File: src/rtl/dmem_pkg.sv
// Shared constants, FSM state type and requester indices for the data-memory arbiter.
// Latency: n/a (declarations only).
// Backpressure: n/a.
package dmem_pkg;

    localparam int DMEM_AW    = 5;
    localparam int DMEM_DW    = 32;
    localparam int DMEM_DEPTH = 4;

    typedef enum logic {
        IDLE   = 1'b0,
        ACCESS = 1'b1
    } arb_state_t;

    localparam int REQ_CPU = 0;
    localparam int REQ_AUX = 1;

    // True when an address falls beyond the implemented words (no wrap-around).
    function automatic logic is_oor(input logic [31:0] addr, input int unsigned depth);
        return addr >= depth;
    endfunction

endpackage

File: src/rtl/dmem_arbiter_if.sv
// Requester/response and memory-port bundle for the data-memory arbiter.
// Latency: n/a (wiring only).
// Backpressure: req_ready per requester; responses and memory port have none.
interface dmem_arbiter_if
    import dmem_pkg::*;
#(
    parameter int AW = DMEM_AW,
    parameter int DW = DMEM_DW
);
    logic [1:0]      req_valid;
    logic [1:0]      req_ready;
    logic [1:0]      req_we;
    logic [2*AW-1:0] req_addr;
    logic [2*DW-1:0] req_wdata;
    logic [1:0]      rsp_valid;
    logic [DW-1:0]   rsp_rdata;
    logic            rsp_err;
    logic            mem_write;
    logic            mem_read;
    logic [AW-1:0]   mem_addr;
    logic [DW-1:0]   mem_wdata;
    logic [DW-1:0]   mem_rdata;

    // Arbiter side.
    modport slave (
        input  req_valid, req_we, req_addr, req_wdata, mem_rdata,
        output req_ready, rsp_valid, rsp_rdata, rsp_err,
               mem_write, mem_read, mem_addr, mem_wdata
    );

    // Requester/memory side.
    modport master (
        output req_valid, req_we, req_addr, req_wdata, mem_rdata,
        input  req_ready, rsp_valid, rsp_rdata, rsp_err,
               mem_write, mem_read, mem_addr, mem_wdata
    );
endinterface

File: src/rtl/dmem_arbiter_rr_pick2.sv
// Two-input picker: one-hot grant, round-robin on contention (or fixed CPU priority with DMEM_ARB_FIXED_PRIO_EN).
// Latency: combinational.
// Backpressure: none; grant is zero when no input is valid.
module rr_pick2 (
`ifndef DMEM_ARB_FIXED_PRIO_EN
    input  logic       last_i,
`endif
    input  logic [1:0] valid_i,
    output logic [1:0] grant_o
);

    // A lone requester wins outright; contention is resolved by policy.
    always_comb begin
        grant_o = 2'b00;
        case (valid_i)
            2'b01: grant_o = 2'b01;
            2'b10: grant_o = 2'b10;
            2'b11: begin
`ifdef DMEM_ARB_FIXED_PRIO_EN
                grant_o = 2'b01;
`else
                // The requester that was not served last goes next.
                grant_o = last_i ? 2'b01 : 2'b10;
`endif
            end
            default: grant_o = 2'b00;
        endcase
    end

endmodule

File: src/rtl/dmem_arbiter.sv
// Two-requester arbiter/sequencer for the single-port data memory; DMEM_ARB_FIXED_PRIO_EN selects fixed CPU priority.
// Latency: accept in N, memory strobe in N+1, registered response pulse in N+2; one transaction per 2 cycles.
// Backpressure: req_ready only in IDLE to the winner; responses are single-cycle pulses with no backpressure.
module dmem_arbiter
    import dmem_pkg::*;
#(
    parameter int AW    = DMEM_AW,
    parameter int DW    = DMEM_DW,
    parameter int DEPTH = DMEM_DEPTH
) (
    input  logic           clk,
    input  logic           rst_n,
    dmem_arbiter_if.slave  bus
);

    arb_state_t    state_q;
    logic          owner_q;
    logic          we_q;
    logic          oor_q;
    logic          mem_write_q;
    logic          mem_read_q;
    logic [AW-1:0] mem_addr_q;
    logic [DW-1:0] mem_wdata_q;
    logic [1:0]    rsp_valid_q;
    logic [DW-1:0] rsp_rdata_q;
    logic          rsp_err_q;

    logic [1:0]    grant;
    logic          sel;
    logic          we_sel;
    logic [AW-1:0] addr_sel;
    logic [DW-1:0] wdata_sel;
    logic          oor_sel;

`ifdef DMEM_ARB_FIXED_PRIO_EN
    rr_pick2 u_pick (
        .valid_i (bus.req_valid),
        .grant_o (grant)
    );
`else
    logic rr_last_q;

    rr_pick2 u_pick (
        .last_i  (rr_last_q),
        .valid_i (bus.req_valid),
        .grant_o (grant)
    );

    // Remember who was served last; reset value lets the CPU win the first tie.
    always_ff @(posedge clk or negedge rst_n) begin
        if (!rst_n) begin
            rr_last_q <= 1'b1;
        end else if (state_q == ACCESS) begin
            rr_last_q <= owner_q;
        end
    end
`endif

    // Winner's payload mux; grant is one-hot so bit 1 is the winner index.
    always_comb begin
        sel       = grant[REQ_AUX];
        we_sel    = bus.req_we[sel];
        addr_sel  = sel ? bus.req_addr[AW +: AW]  : bus.req_addr[0 +: AW];
        wdata_sel = sel ? bus.req_wdata[DW +: DW] : bus.req_wdata[0 +: DW];
        oor_sel   = is_oor(32'(addr_sel), DEPTH);
    end

    assign bus.req_ready = (state_q == IDLE) ? grant : 2'b00;

    assign bus.mem_write = mem_write_q;
    assign bus.mem_read  = mem_read_q;
    assign bus.mem_addr  = mem_addr_q;
    assign bus.mem_wdata = mem_wdata_q;
    assign bus.rsp_valid = rsp_valid_q;
    assign bus.rsp_rdata = rsp_rdata_q;
    assign bus.rsp_err   = rsp_err_q;

    // Sequencer: accept in IDLE, drive the memory port for exactly the ACCESS cycle, then respond.
    always_ff @(posedge clk or negedge rst_n) begin
        if (!rst_n) begin
            state_q     <= IDLE;
            owner_q     <= 1'b0;
            we_q        <= 1'b0;
            oor_q       <= 1'b0;
            mem_write_q <= 1'b0;
            mem_read_q  <= 1'b0;
            mem_addr_q  <= '0;
            mem_wdata_q <= '0;
            rsp_valid_q <= 2'b00;
            rsp_rdata_q <= '0;
            rsp_err_q   <= 1'b0;
        end else begin
            case (state_q)
                IDLE: begin
                    rsp_valid_q <= 2'b00;
                    if (|bus.req_valid) begin
                        owner_q     <= sel;
                        we_q        <= we_sel;
                        oor_q       <= oor_sel;
                        // Out-of-range requests never touch the memory port.
                        mem_write_q <= we_sel & ~oor_sel;
                        mem_read_q  <= ~we_sel & ~oor_sel;
                        mem_addr_q  <= oor_sel ? '0 : addr_sel;
                        mem_wdata_q <= oor_sel ? '0 : wdata_sel;
                        state_q     <= ACCESS;
                    end
                end
                ACCESS: begin
                    mem_write_q <= 1'b0;
                    mem_read_q  <= 1'b0;
                    mem_addr_q  <= '0;
                    mem_wdata_q <= '0;
                    // Memory read data is combinational, so capture it on this edge.
                    rsp_rdata_q <= (!we_q && !oor_q) ? bus.mem_rdata : '0;
                    rsp_err_q   <= oor_q;
                    rsp_valid_q <= owner_q ? 2'b10 : 2'b01;
                    state_q     <= IDLE;
                end
                default: state_q <= IDLE;
            endcase
        end
    end

endmodule

File: src/flat_wrapper.sv
// flat-port wrapper written by rule: the top's interface ports become plain ports
module dmem_arbiter_flat import dmem_pkg::*;
#(
    parameter int AW    = DMEM_AW,
    parameter int DW    = DMEM_DW,
    parameter int DEPTH = DMEM_DEPTH
)
  (clk, rst_n, bus_req_valid, bus_req_we, bus_req_addr, bus_req_wdata, bus_mem_rdata, bus_req_ready, bus_rsp_valid, bus_rsp_rdata, bus_rsp_err, bus_mem_write, bus_mem_read, bus_mem_addr, bus_mem_wdata);
  dmem_arbiter_if #(.AW(AW), .DW(DW)) bus_i ();
  input  logic clk;
  input  logic rst_n;
  input wire logic [$bits(bus_i.req_valid)-1:0] bus_req_valid;
  input wire logic [$bits(bus_i.req_we)-1:0] bus_req_we;
  input wire logic [$bits(bus_i.req_addr)-1:0] bus_req_addr;
  input wire logic [$bits(bus_i.req_wdata)-1:0] bus_req_wdata;
  input wire logic [$bits(bus_i.mem_rdata)-1:0] bus_mem_rdata;
  output wire logic [$bits(bus_i.req_ready)-1:0] bus_req_ready;
  output wire logic [$bits(bus_i.rsp_valid)-1:0] bus_rsp_valid;
  output wire logic [$bits(bus_i.rsp_rdata)-1:0] bus_rsp_rdata;
  output wire logic [$bits(bus_i.rsp_err)-1:0] bus_rsp_err;
  output wire logic [$bits(bus_i.mem_write)-1:0] bus_mem_write;
  output wire logic [$bits(bus_i.mem_read)-1:0] bus_mem_read;
  output wire logic [$bits(bus_i.mem_addr)-1:0] bus_mem_addr;
  output wire logic [$bits(bus_i.mem_wdata)-1:0] bus_mem_wdata;
  assign bus_i.req_valid = bus_req_valid;
  assign bus_i.req_we = bus_req_we;
  assign bus_i.req_addr = bus_req_addr;
  assign bus_i.req_wdata = bus_req_wdata;
  assign bus_i.mem_rdata = bus_mem_rdata;
  assign bus_req_ready = bus_i.req_ready;
  assign bus_rsp_valid = bus_i.rsp_valid;
  assign bus_rsp_rdata = bus_i.rsp_rdata;
  assign bus_rsp_err = bus_i.rsp_err;
  assign bus_mem_write = bus_i.mem_write;
  assign bus_mem_read = bus_i.mem_read;
  assign bus_mem_addr = bus_i.mem_addr;
  assign bus_mem_wdata = bus_i.mem_wdata;
  dmem_arbiter #(.AW(AW), .DW(DW), .DEPTH(DEPTH)) u_core (.clk(clk), .rst_n(rst_n), .bus(bus_i));
endmodule
File: config.mk
export PLATFORM = ihp-sg13g2
export DESIGN_NAME = dmem_arbiter_flat
export DESIGN_NICKNAME = d
export VERILOG_FILES = /design/src/rtl/dmem_pkg.sv /design/src/rtl/dmem_arbiter_if.sv /design/src/rtl/dmem_arbiter_rr_pick2.sv /design/src/rtl/dmem_arbiter.sv /design/src/flat_wrapper.sv
export SDC_FILE = /design/constraint.sdc
export NUM_CORES = 1
export LEC_CHECK = 0
export BUFFER_PORTS_ARGS = -buffer_cell sg13g2_buf_2
export CAP_MARGIN = 5
export CORE_UTILIZATION = 49
export CTS_BUF_LIST = sg13g2_buf_16
export CTS_CLUSTER_DIAMETER = 150
export DETAILED_ROUTE_END_ITERATION = 10
export GPL_TIMING_DRIVEN = 0
export PLACE_DENSITY = 0.84
export SLEW_MARGIN = 20
export SYNTH_ARGS = -nofsm -noshare
export SYNTH_HDL_FRONTEND = slang
export SYNTH_SLANG_ARGS = --single-unit
File: constraint.sdc
create_clock -name clk -period 2.3 [get_ports clk]
set_input_delay 0.345 -clock clk [delete_from_list [all_inputs] [get_ports clk]]
set_output_delay 0.345 -clock clk [all_outputs]
set_load 0.005 [all_outputs]
==> summary.txt, run 1 <==
Global routing
  – Metal3 usage: 16.3%
  – Largest net degree at the start of global routing: 17
  – First-pass GRT wire length: 22.4 mm
  – Initial antenna violation count: 0
  – Vias in the first global route: 3,185
  – Most used routing layer: Metal2
  – Gr ovfl total: 0
  – Total GRT Usage: 10.2%
  – GR Layer Usage Metal2: 25.4%
  – GRT Metal4 Usage: 0.114%

STA
  – Fin. Hold Viols: 0
  – Peak Freq: 0.667 GHz
  – Setup violators final: 0
  – Hold WS: 0.282 ns
  – Crit share post-route: 65.2%
  – Count of pins over their slew limit: 0
  – Final min period: 1.50 ns
  – Setup TNS Final: 0 ns
  – Actual slew at the worst max-slew pin: 0.539 ns
  – Max-fanout violation count: 1
  – RSZ-0062 raised after global routing: no
  – Slew HR: 78.5%
  – Clock Skew: 0.00991 ns

Critical path
  – Crit end category: register
  – Flop2flop setup slack: 0.84 ns
  – FF-to-FF Start: u_core.state_q
  – Worst r2r path cells: 6
  – CP max FO: 8
  – Required time worst endpoint: 2.39 ns
  – Worst endpoint data arrival time: 1.59 ns
  – R2r endpoint: u_core.bus.mem_wdata[23]
  – CP Class: primary input to register
  – Type of origin of the critical path: primary input

Synthesis
  – Netlist Area Pre-Place: 5720 um2
  – Syn_area_per_cell: 19.1 um2
  – Netlist cell types: 24
  – Post-synthesis cell count: 299
  – Synth Register Bits: 76
  – Post-synthesis sequential area ratio: 65.1%
  – Synth Warn #: 1

Layout
  – Final std cells w/o fill: 536
  – Proportion of layout cells with a drive suffix above 1: 42.0%
  – Most common cell after layout, fill and taps aside: buf_2
  – Fill cells: 498
  – Nets@finish: 646
  – Util after Layout: 73.9%
  – Most frequent cells in the layout: buf_2 (186), dfrbpq_1 (76), a22oi_1 (68), nand2_1 (57), buf_1 (46)
  – Antenna diodes: 0
  – Area delta synth->final: 47.1%

CTS
  – CTS Root Cell: buf_16
  – CTS Buf Count: 17
  – CTS hold repair buffers: 0
  – Sink Count: 76
  – Clk Latency, worst-skew pair: 0.21 ns
  – Buffers from clock root to sink, at most: 2
  – Clock transition at path regs: 0.02 ns
  – # Post-CTS Setup Buffers: 0
  – CTS tree: done
  – CTS-repair resized insts: 0
  – H-tree Lvls: 4

Run status
  – Outcome: finished, violations left
  – Failing checks: max-fanout violations

Die
  – Io pins: 188
  – N_taps: 0
  – Die ar.: 20,500 um2
  – Initial Util: 50.3%
  – Die width: 143 um
  – # rows: 28
  – Die Ht: 143 um
  – Core Region: 11,400 um2

Detailed routing
  – DR vias: 2,912
  – DRC Markers: 0
  – WL per Instance: 28.3 um
  – Drt first pass iters: 4
  – Vias per cell: 5.43
  – 1st-iter DRT viols: 155
  – Antenna-violating nets left: 0
  – WL final: 15.2 mm

Pwr
  – Leak pwr: 255 nW
  – PwrDens: 432 nW/um2
  – Peak supply drop: 5.15 mV

Worst hold path
  – Hold endpoint: u_core.bus.rsp_valid[0]
  – Worst Hold Class: register to register
  – Worst Hold Depth: 1
  – Beginning of the worst hold path: u_core.owner_q

Place
  – DP Cell Count: 515
  – Routability cong.: 0.598
  – Post-DP HPWL: 12.5 mm
  – # port buffers: 184

Run
  – Max-cap viol count: 0
-- worst max-delay path, cell delays in order --
cell	delay, ns
buf_2	0.06
or3_1	0.18
nor4_2	0.43
buf_8	0.20
buf_1	0.23
nand2_2	0.10
nand2_1	0.04
-- where the power goes --
group / total (mW) / internal (mW) / switching [mW]
combinational: 0.238 / 0.119 / 0.119
clock: 1.50 / 1.07 / 0.426
sequential: 1.90 / 1.88 / 0.0235
total: 3.64 / 3.07 / 0.569
-- cell usage after synthesis --
library cell	instances	area [um2]
a21oi_1	1	9.07
a22oi_1	68	738
and2_1	1	9.07
and3_1	1	12.7
and4_1	1	14.5
buf_1	16	116
buf_2	2	18.1
buf_8	3	70.8
dfrbpq_1	76	3720
inv_1	36	196
inv_2	1	7.26
mux2_1	2	36.3
nand2_1	57	414
nand2_2	15	163
nand2b_1	1	9.07
nor2_1	4	29.0
nor2b_1	2	18.1
nor2b_2	1	12.7
nor3_1	4	36.3
nor3_2	1	16.3
nor4_2	1	21.8
o21ai_1	3	27.2
or3_1	1	12.7
tielo	1	7.26
-- worst max path at each step --
stage	depth (start not counted)	to	from
2_1_floorplan	5	u_core.bus.mem_wdata[19]	bus_req_addr[9]
3_3_place_gp	1	u_core.bus.rsp_rdata[9]	rst_n
3_5_place_dp	7	u_core.bus.mem_wdata[23]	bus_req_addr[9]
4_1_cts	7	u_core.bus.mem_wdata[23]	bus_req_addr[9]
5_1_grt	7	u_core.bus.mem_wdata[23]	bus_req_addr[9]
6_report	7	u_core.bus.mem_wdata[23]	bus_req_addr[9]
-- state kept, by name, indices dropped and copies added (netlist names) --
| signal | count |
|---|---|
| u_core.bus.mem_addr | 2 |
| u_core.bus.mem_read | 1 |
| u_core.bus.mem_wdata | 32 |
| u_core.bus.mem_write | 1 |
| u_core.bus.rsp_err | 1 |
| u_core.bus.rsp_rdata | 32 |
| u_core.bus.rsp_valid | 2 |
| u_core.oor_q | 1 |
| u_core.owner_q | 1 |
| u_core.rr_last_q | 1 |
| u_core.state_q | 1 |
| u_core.we_q | 1 |
-- final cells by class --
| cell class | instances | area (um2) | share of cell area [%] |
|---|---|---|---|
| Buffer | 21 | 205 | 2.44 |
| Clock buffer | 17 | 771 | 9.16 |
| Clock inverter | 4 | 21.8 | 0.259 |
| Inverter | 37 | 203 | 2.41 |
| Multi-Input combinational cell | 164 | 1580 | 18.8 |
| Sequential cell | 76 | 3720 | 44.2 |
| Tie cell | 3 | 21.8 | 0.259 |
| Timing Repair Buffer | 214 | 1890 | 22.4 |
-- kinds of logic after synthesis --
group           share of synthesized area [%]
flops                                    65.1
buf+inv                                  7.14
compound gates                           13.5
simple gates                             13.5
mux                                     0.635
other cells                             0.127
-- layer usage --
metal | vias to the layer above | wire (um)
Metal5 | - | 0
Metal1 | 1551 | -
Metal3 | 56 | 6960
Metal4 | 0 | 225
Metal2 | 1305 | 7990
-- through the flow --
stage / total power [mW] / instance area (um2) / setup slack, ns
after CTS: 3.66 / 8420 / 0.801
after detailed placement: 2.15 / 7620 / 0.578
final: 3.64 / 8420 / 0.800
after global routing: 3.74 / 8420 / 0.734
after floorplan: 1.99 / 5740 / 1.10
after global placement: 2.13 / 7400 / 0.801
Note: power is estimated with default switching activity, not from simulation.
==> run 2, diff against run 1 <==
--- a/config.mk
+++ b/config.mk
@@ -5,14 +5,15 @@
 export SDC_FILE = /design/constraint.sdc
 export NUM_CORES = 1
 export LEC_CHECK = 0
+export ABC_AREA = 1
 export BUFFER_PORTS_ARGS = -buffer_cell sg13g2_buf_2
 export CAP_MARGIN = 5
-export CORE_UTILIZATION = 49
+export CORE_UTILIZATION = 51
 export CTS_BUF_LIST = sg13g2_buf_16
 export CTS_CLUSTER_DIAMETER = 150
 export DETAILED_ROUTE_END_ITERATION = 10
 export GPL_TIMING_DRIVEN = 0
-export PLACE_DENSITY = 0.84
+export PLACE_DENSITY = 0.79
 export SLEW_MARGIN = 20
 export SYNTH_ARGS = -nofsm -noshare
 export SYNTH_HDL_FRONTEND = slang
==> constraint.sdc (replaced) <==
create_clock -name clk -period 1.5 [get_ports clk]
set_input_delay 0.225 -clock clk [delete_from_list [all_inputs] [get_ports clk]]
set_output_delay 0.225 -clock clk [all_outputs]
set_load 0.005 [all_outputs]
==> summary.txt, run 2 <==
Place
  – DP Cell Count: 774 (was 515)
  – Post-DP HPWL: 16.1 mm (was 12.5 mm)
  – Area after DPL: 10,100 um2 (was 7620 um2)
  – # port buffers: 184 (unchanged)
  – Routability cong.: 0.596 (was 0.598)

Critical path
  – Worst endpoint data arrival time: 1.18 ns (was 1.59 ns)
  – FF-to-FF Start: u_core.rr_last_q (was u_core.state_q)
  – Required time worst endpoint: 1.27 ns (was 2.39 ns)
  – CP max FO: 8 (unchanged)
  – Worst r2r path cells: 12 (was 6)
  – CP endpoint: bus_req_ready[1] (was u_core.bus.mem_wdata[23])
  – Type of origin of the critical path: register (was primary input)
  – Worst setup path start: u_core.rr_last_q (was bus_req_addr[9])
  – Flop2flop setup slack: 0.11 ns (was 0.84 ns)
  – R2r endpoint: u_core.bus.mem_wdata[21] (was u_core.bus.mem_wdata[23])
  – Crit end category: primary output (was register)
  – CP Class: register to primary output (was primary input to register)

Synthesis
  – Most frequent cell after synthesis: nand2_1 (was dfrbpq_1)
  – Top post-synthesis cells by area: dfrbpq_1 (46%), nand2_2 (13%), nand2_1 (8.6%) (was dfrbpq_1 (65%), a22oi_1 (13%), nand2_1 (7.2%))
  – Synth Register Bits: 76 (unchanged)
  – Netlist cell types: 23 (was 24)
  – Syn_area_per_cell: 14.8 um2 (was 19.1 um2)
  – Synth Flop Type: dfrbpq_1 (unchanged)
  – Netlist Area Pre-Place: 8100 um2 (was 5720 um2)
  – Post-synthesis cell count: 546 (was 299)
  – Post-synthesis sequential area ratio: 46.0% (was 65.1%)
  – Share of the synthesized area in the top cell type: 46.0% (was 65.1%)
  – Most frequent cells after synthesis: nand2_1 (96), nand2_2 (93), inv_1 (90) (was dfrbpq_1 (76), a22oi_1 (68), nand2_1 (57))
  – Post-synth top area cell: dfrbpq_1 (unchanged)
  – Synth Warn #: 1 (unchanged)

STA
  – Setup violators final: 0 (unchanged)
  – Slew HR: 89.1% (was 78.5%)
  – Fin. Hold Viols: 0 (unchanged)
  – Setup TNS Final: 0 ns (unchanged)
  – Crit share post-route: 93.7%
  – Count of pins over their slew limit: 0 (unchanged)
  – Hold WS: 0.188 ns (was 0.282 ns)
  – Clock Skew: 0.00659 ns (was 0.00991 ns)
  – Final min period: 1.41 ns
  – Max-fanout violation count: 1 (unchanged)
  – RSZ-0062 raised after global routing: no (unchanged)
  – Actual slew at the worst max-slew pin: 0.272 ns (was 0.539 ns)
  – Peak Freq: 0.711 GHz

Die
  – # rows: 32 (was 28)
  – Io pins: 188 (unchanged)
  – Die width: 161 um (was 143 um)
  – Die Ht: 161 um (was 143 um)
  – Die ar.: 25,900 um2 (was 20,500 um2)
  – Core Region: 15,200 um2 (was 11,400 um2)
  – N_taps: 0 (unchanged)
  – Initial Util: 53.2% (was 50.3%)

Worst hold path
  – Worst Hold Class: primary input to register (was register to register)
  – Worst Hold Depth: 3 (was 1)

Run
  – Max-cap viol count: 0 (unchanged)

Global routing
  – Initial antenna violation count: 0 (unchanged)
  – Total GRT Usage: 10.3% (was 10.2%)
  – Vias in the first global route: 4,407 (was 3,185)
  – Largest net degree at the start of global routing: 17 (unchanged)
  – Gr ovfl total: 0 (unchanged)
  – First-pass GRT wire length: 30.2 mm (was 22.4 mm)

Pwr
  – Combinational power share: 15.7% (was 6.5%)
  – Leak pwr: 366 nW (was 255 nW)
  – Reg power frac: 47.8% (was 52.3%)
  – Peak supply drop: 15.8 mV (was 5.15 mV)
  – Power Internal: 5.09 mW (was 3.07 mW)
  – Clock power frac: 36.5% (was 41.1%)
  – PwrDens: 580 nW/um2 (was 432 nW/um2)
  – Sw Ratio: 19.5% (was 15.6%)
  – Sw Pwr: 1.23 mW (was 0.569 mW)

Detailed routing
  – WL Metal2: 10.4 mm (was 7.99 mm)
  – DRC Markers: 0 (unchanged)
  – DR WL Metal4: 430 um (was 225 um)
  – 1st-iter DRT viols: 220 (was 155)
  – Max layer used: Metal4 (unchanged)
  – Vias per cell: 5.11 (was 5.43)
  – Drt first pass iters: 4 (unchanged)
  – Antenna-violating nets left: 0 (unchanged)
  – DR vias: 4,059 (was 2,912)
  – Metal3 wire len: 8.83 mm (was 6.96 mm)
  – WL per Instance: 24.7 um (was 28.3 um)
  – WL final: 19.7 mm (was 15.2 mm)

CTS
  – CTS hold repair buffers: 0 (unchanged)
  – CTS Buf Count: 17 (unchanged)
  – H-tree Lvls: 4 (unchanged)
  – Clock transition at path regs: 0.02 ns (about the same)
  – Buffers from clock root to sink, at most: 2 (unchanged)
  – CTS Root Cell: buf_16 (unchanged)
  – Sink Count: 76 (unchanged)
  – CTS tree: done (unchanged)
  – Clk Latency, worst-skew pair: 0.21 ns (about the same)

Layout
  – Nets@finish: 905 (was 646)
  – Layout Cell Area excl Fill: 10,900 um2 (was 8420 um2)
  – Most common cell after layout, fill and taps aside: buf_2 (unchanged)
  – Most frequent cells in the layout: buf_2 (199), nand2_1 (96), inv_1 (94), nand2_2 (93), dfrbpq_1 (76) (was buf_2 (186), dfrbpq_1 (76), a22oi_1 (68), nand2_1 (57), buf_1 (46))
  – Antenna diodes: 0 (unchanged)
  – Util after Layout: 71.7% (was 73.9%)
  – Area delta synth->final: 34.7% (was 47.1%)
  – Final std cells w/o fill: 795 (was 536)
  – Proportion of layout cells with a drive suffix above 1: 45.7% (was 42.0%)

Run status
  – Failing checks: max-fanout violations (unchanged)
  – Outcome: finished, violations left (unchanged)
run 2: changes by cell type in the layout (fill, tap and decap cells not counted), sizes merged, moves of 2 or more:
| cell | before | now |
|---|---|---|
| nor2b | 3 | 35 |
| buf | 252 | 277 |
| a21oi | 1 | 6 |
| nand2b | 1 | 18 |
| nand2 | 72 | 189 |
| mux2 | 2 | 0 |
| inv | 41 | 97 |
| nand3 | 0 | 51 |
| a22oi | 68 | 0 |
| nor2 | 4 | 9 |
| o21ai | 3 | 32 |
| nor3 | 5 | 1 |
run 2: kinds of logic (layout without fill, tap and decap cells):
| logic type | Yosys count | after routing | synth area share (%) |
|---|---|---|---|
| buf+inv | 127 | 374 | 14.3 |
| simple gates | 303 | 303 | 35.1 |
| flops | 76 | 76 | 46.0 |
| compound gates | 39 | 39 | 4.48 |
| other cells | 1 | 3 | 0.0896 |
run 2: layer usage:
layer	vias to the layer above	track usage (%)
Metal5	-	0
Metal4	0	0.366
Metal3	63	16.4
Metal2	1810	25.4
Metal1	2186	-
run 2: worst min path at each step:
stage                            startpoint                        to  slack [ns]
after floorplan              u_core.owner_q   u_core.bus.rsp_valid[0]        0.24
after global placement       u_core.owner_q   u_core.bus.rsp_valid[0]        0.25
after detailed placement     u_core.owner_q   u_core.bus.rsp_valid[0]        0.26
after CTS                 bus_mem_rdata[14]  u_core.bus.rsp_rdata[14]        0.17
after global routing      bus_mem_rdata[26]  u_core.bus.rsp_rdata[26]        0.17
final                     bus_mem_rdata[14]  u_core.bus.rsp_rdata[14]        0.19
run 2: layout make-up:
type	instances	area, um2
clock buffer	17	771
inverter	93	537
sequential	76	3720
buffer	34	622
clock inverter	4	21.8
timing repair buffer	226	2010
multi-input combinational	342	3210
tie	3	21.8
fill	722	4300
run 2: what timing repair did:
action,in CTS,in global routing
gates resized for setup,4,6
setup buffers,0,0
endpoints found under the setup margin,23,28
run 2: critical path: stages (launching register included):
cell and delay (ns):
dfrbpq_1 0.20, inv_4 0.04, nand2_2 0.04, buf_8 0.07, buf_4 0.11, nand2_2 0.08
buf_8 0.10, buf_8 0.10, buf_16 0.08, nor2_2 0.05, buf_2 0.09
run 2: power by group through the flow:
| stage | Clock, mW | Combinational [mW] | Sequential (mW) |
|---|---|---|---|
| 2_1_floorplan | 0 | 0.569 | 3.04 |
| 3_3_place_gp | 0 | 0.901 | 3.04 |
| 3_5_place_dp | 0 | 0.980 | 3.04 |
| 4_1_cts | 2.33 | 0.990 | 3.02 |
| 5_1_grt | 2.42 | 1.09 | 3.03 |
| 6_report | 2.31 | 0.995 | 3.02 |
run 2: stage by stage:
step | setup WS, ns | total power, mW
finish | 0.0943 | 6.33
global route | 0.000698 | 6.54
CTS | 0.0150 | 6.35
detailed placement | -0.297 | 4.02
global placement | 0.0833 | 3.94
floorplan | 0.599 | 3.61
==> run 3, diff against run 2 <==
--- a/config.mk
+++ b/config.mk
@@ -8,13 +8,14 @@
 export ABC_AREA = 1
 export BUFFER_PORTS_ARGS = -buffer_cell sg13g2_buf_2
 export CAP_MARGIN = 5
-export CORE_UTILIZATION = 51
+export CORE_UTILIZATION = 48
 export CTS_BUF_LIST = sg13g2_buf_16
 export CTS_CLUSTER_DIAMETER = 150
 export DETAILED_ROUTE_END_ITERATION = 10
 export GPL_TIMING_DRIVEN = 0
-export PLACE_DENSITY = 0.79
+export PLACE_DENSITY = 0.78
 export SLEW_MARGIN = 20
 export SYNTH_ARGS = -nofsm -noshare
 export SYNTH_HDL_FRONTEND = slang
+export SYNTH_HIERARCHICAL = 1
 export SYNTH_SLANG_ARGS = --single-unit
==> summary.txt, run 3 <==
Detailed routing
  – Drt first pass iters: 4 (unchanged)
  – DR vias: 3,750 (was 4,059)
  – 1st-iter DRT viols: 218 (was 220)
  – Antenna-violating nets left: 0 (unchanged)
  – WL final: 17.9 mm (was 19.7 mm)
  – WL per Instance: 25.5 um (was 24.7 um)
  – DRC Markers: 0 (unchanged)
  – Vias per cell: 5.33 (was 5.11)

Global routing
  – Gr ovfl total: 0 (unchanged)
  – Total GRT Usage: 10.2% (was 10.3%)
  – Vias in the first global route: 3,954 (was 4,407)
  – Initial antenna violation count: 0 (unchanged)
  – Largest net degree at the start of global routing: 17 (unchanged)
  – First-pass GRT wire length: 26.9 mm (was 30.2 mm)

Synthesis
  – Netlist Area Pre-Place: 6750 um2 (was 8100 um2)
  – Post-synthesis cell count: 452 (was 546)
  – Post-synth top area cell: dfrbpq_1 (unchanged)
  – Share of the synthesized area in the top cell type: 55.2% (was 46.0%)
  – Synth Flop Type: dfrbpq_1 (unchanged)
  – Post-synthesis sequential area ratio: 55.2% (was 46.0%)
  – Netlist cell types: 19 (was 23)
  – Synth Register Bits: 76 (unchanged)
  – Top post-synthesis cells by area: dfrbpq_1 (55%), nand2_1 (11%), nand3_1 (9.1%) (was dfrbpq_1 (46%), nand2_2 (13%), nand2_1 (8.6%))
  – Most frequent cell after synthesis: nand2_1 (unchanged)
  – Syn_area_per_cell: 14.9 um2 (was 14.8 um2)
  – Synth Warn #: 5 (was 1)
  – Most frequent cells after synthesis: nand2_1 (101), dfrbpq_1 (76), inv_1 (71) (was nand2_1 (96), nand2_2 (93), inv_1 (90))

Critical path
  – Type of origin of the critical path: register (unchanged)
  – WP depth: 7 (was 10)
  – Crit end category: primary output (unchanged)
  – CP max FO: 8 (unchanged)
  – Max incr delay on CP: 0.18 ns (was 0.20 ns)
  – CP endpoint: bus_req_ready[1] (unchanged)
  – Slowest CP cell: dfrbpq_1 (unchanged)
  – Required time worst endpoint: 1.27 ns (about the same)
  – R2r endpoint: u_core/bus.mem_addr[1] (was u_core.bus.mem_wdata[21])
  – Kind of cell adding the most delay to the critical path: buffers and inverters (unchanged)
  – Worst setup path start: u_core/state_q (was u_core.rr_last_q)
  – Worst r2r path cells: 13 (was 12)
  – FF-to-FF Start: u_core/rr_last_q (was u_core.rr_last_q)
  – Flop2flop setup slack: 0.14 ns (was 0.11 ns)
  – Worst endpoint data arrival time: 1.14 ns (was 1.18 ns)
  – Crit path cell chain: buf_8, buf_1, buf_2, buf_1, buf_2, nor2_1, buf_2 (was inv_4, nand2_2, buf_8, buf_4, nand2_2, buf_8, buf_8, buf_16, nor2_2, buf_2)
  – CP most frequent cell: buf_2 (was buf_8)
  – CP Class: register to primary output (unchanged)
  – Worst Path Buf+Inv: 6 (was 7)

Run status
  – Failing checks: max-fanout violations (unchanged)
  – Outcome: finished, violations left (unchanged)

STA
  – Setup TNS Final: 0 ns (unchanged)
  – Actual slew at the worst max-slew pin: 0.264 ns (was 0.272 ns)
  – Slew HR: 89.5% (was 89.1%)
  – Fin. Hold Viols: 0 (unchanged)
  – Crit share post-route: 90.8% (was 93.7%)
  – Final setup margin: 0.138 ns (was 0.0943 ns)
  – Clock Skew: 0.00250 ns (was 0.00659 ns)
  – Count of pins over their slew limit: 0 (unchanged)
  – Final min period: 1.36 ns (was 1.41 ns)
  – Hold WS: 0.186 ns (was 0.188 ns)
  – Max-fanout violation count: 1 (unchanged)
  – Peak Freq: 0.734 GHz (was 0.711 GHz)
  – Setup violators final: 0 (unchanged)
  – RSZ-0062 raised after global routing: no (unchanged)

Die
  – Core Region: 13,800 um2 (was 15,200 um2)
  – Initial Util: 48.8% (was 53.2%)
  – Die ar.: 23,600 um2 (was 25,900 um2)
  – Io pins: 188 (unchanged)
  – N_taps: 0 (unchanged)
  – Die Ht: 154 um (was 161 um)
  – Die width: 154 um (was 161 um)
  – # rows: 31 (was 32)

CTS
  – Sink Count: 76 (unchanged)
  – Clock transition at path regs: 0.02 ns (about the same)
  – Buffers from clock root to sink, at most: 2 (unchanged)
  – H-tree Lvls: 4 (unchanged)
  – CTS hold repair buffers: 0 (unchanged)
  – CTS Buf Count: 17 (unchanged)
  – CTS tree: done (unchanged)
  – CTS Root Cell: buf_16 (unchanged)
  – Clk Latency, worst-skew pair: 0.21 ns (about the same)

Place
  – DP Cell Count: 682 (was 774)
  – Setup WS pre-CTS: -0.217 ns (was -0.297 ns)
  – Post-DP HPWL: 14.7 mm (was 16.1 mm)
  – # port buffers: 184 (unchanged)
  – Routability cong.: 0.580 (was 0.596)

Pwr
  – Peak supply drop: 16.0 mV (was 15.8 mV)
  – PwrDens: 607 nW/um2 (was 580 nW/um2)
  – Leak pwr: 341 nW (was 366 nW)
  – Final Power: 5.81 mW (was 6.33 mW)

Layout
  – Fill cells: 674 (was 722)
  – Nets@finish: 813 (was 905)
  – Proportion of layout cells with a drive suffix above 1: 33.0% (was 45.7%)
  – Most common cell after layout, fill and taps aside: buf_2 (unchanged)
  – Final std cells w/o fill: 703 (was 795)
  – Most frequent cells in the layout: buf_2 (190), nand2_1 (101), dfrbpq_1 (76), inv_1 (75), nand3_1 (68) (was buf_2 (199), nand2_1 (96), inv_1 (94), nand2_2 (93), dfrbpq_1 (76))
  – Antenna diodes: 0 (unchanged)
  – Area delta synth->final: 41.8% (was 34.7%)

Worst hold path
  – Worst Hold Class: primary input to register (unchanged)

Run
  – Max-cap viol count: 0 (unchanged)
## run 3: changes by cell type after synthesis, sizes merged, moves of 2 or more
| cell | previous run | this run |
|---|---|---|
| nand3 | 51 | 68 |
| nor2b | 35 | 1 |
| mux2 | 0 | 2 |
| nand2 | 189 | 114 |
| nor2 | 9 | 12 |
| nand2b | 18 | 1 |
| inv | 93 | 72 |
| o21ai | 32 | 66 |
## run 3: final cells by class
| class | instances | area, um2 | share of cell area [%] |
|---|---|---|---|
| tie | 3 | 21.8 | 0.227 |
| clock inverter | 4 | 21.8 | 0.227 |
| multi-input combinational | 270 | 2300 | 24.0 |
| buffer | 33 | 325 | 3.39 |
| clock buffer | 17 | 771 | 8.06 |
| inverter | 72 | 397 | 4.15 |
| timing repair buffer | 228 | 2020 | 21.1 |
| sequential | 76 | 3720 | 38.9 |
## run 3: repair_timing
action | CTS | global route
setup buffers | 0 | 0
endpoints found under the setup margin | 17 | 21
gates resized for setup | 4 | 5
pin swaps | 0 | 0
cloned | 0 | 0
## run 3: tightest hold or removal path, stage by stage
cell and delay, ns:
buf_2 0.06, nand3_1 0.04, o21ai_1 0.04
## run 3: report_power, final
part	switching, mW	internal [mW]
sequential	0.0327	2.88
combinational	0.332	0.256
clock	0.667	1.64
## run 3: how the worst min path moves through the flow
stage                                  from                        to  slack [ns]  cells after the start
final                      bus_mem_rdata[1]   u_core/bus.rsp_rdata[1]        0.19                      3
after CTS                  bus_mem_rdata[3]   u_core/bus.rsp_rdata[3]        0.17                      3
after detailed placement     u_core/owner_q   u_core/bus.rsp_valid[0]        0.27                      1
after global placement       u_core/owner_q   u_core/bus.rsp_valid[0]        0.26                      1
after global routing      bus_mem_rdata[24]  u_core/bus.rsp_rdata[24]        0.17                      3
after floorplan              u_core/owner_q   u_core/bus.rsp_valid[0]        0.24                      1
## run 3: kinds of logic (layout without fill, tap and decap cells)
logic type             count (synthesis)  in the layout  synth area share, %
AO/OA/AOI/OAI                         71             71                 9.54
buffers and inverters                105            354                 10.7
flip-flops                            76             76                 55.2
multiplexers                           2              2                0.538
other                                  1              3                0.108
AND/OR/NAND/NOR                      197            197                 24.0
## run 3: metrics by stage
step	area [um2]	util [%]
global placement	8430	60.9
global route	9570	69.2
CTS	9550	69.0
floorplan	6760	-
finish	9570	69.2
detailed placement	8750	63.3
## run 3: per-layer routing
metal   vias up  wire, um  GRT usage [%]  share of wire [%]
Metal1     1983         -              -                  -
Metal2     1696      9170           24.9                 51
Metal3       71      8320           16.8                 46
Metal4        0       445          0.117                2.5
Metal5        -         0              0                  0
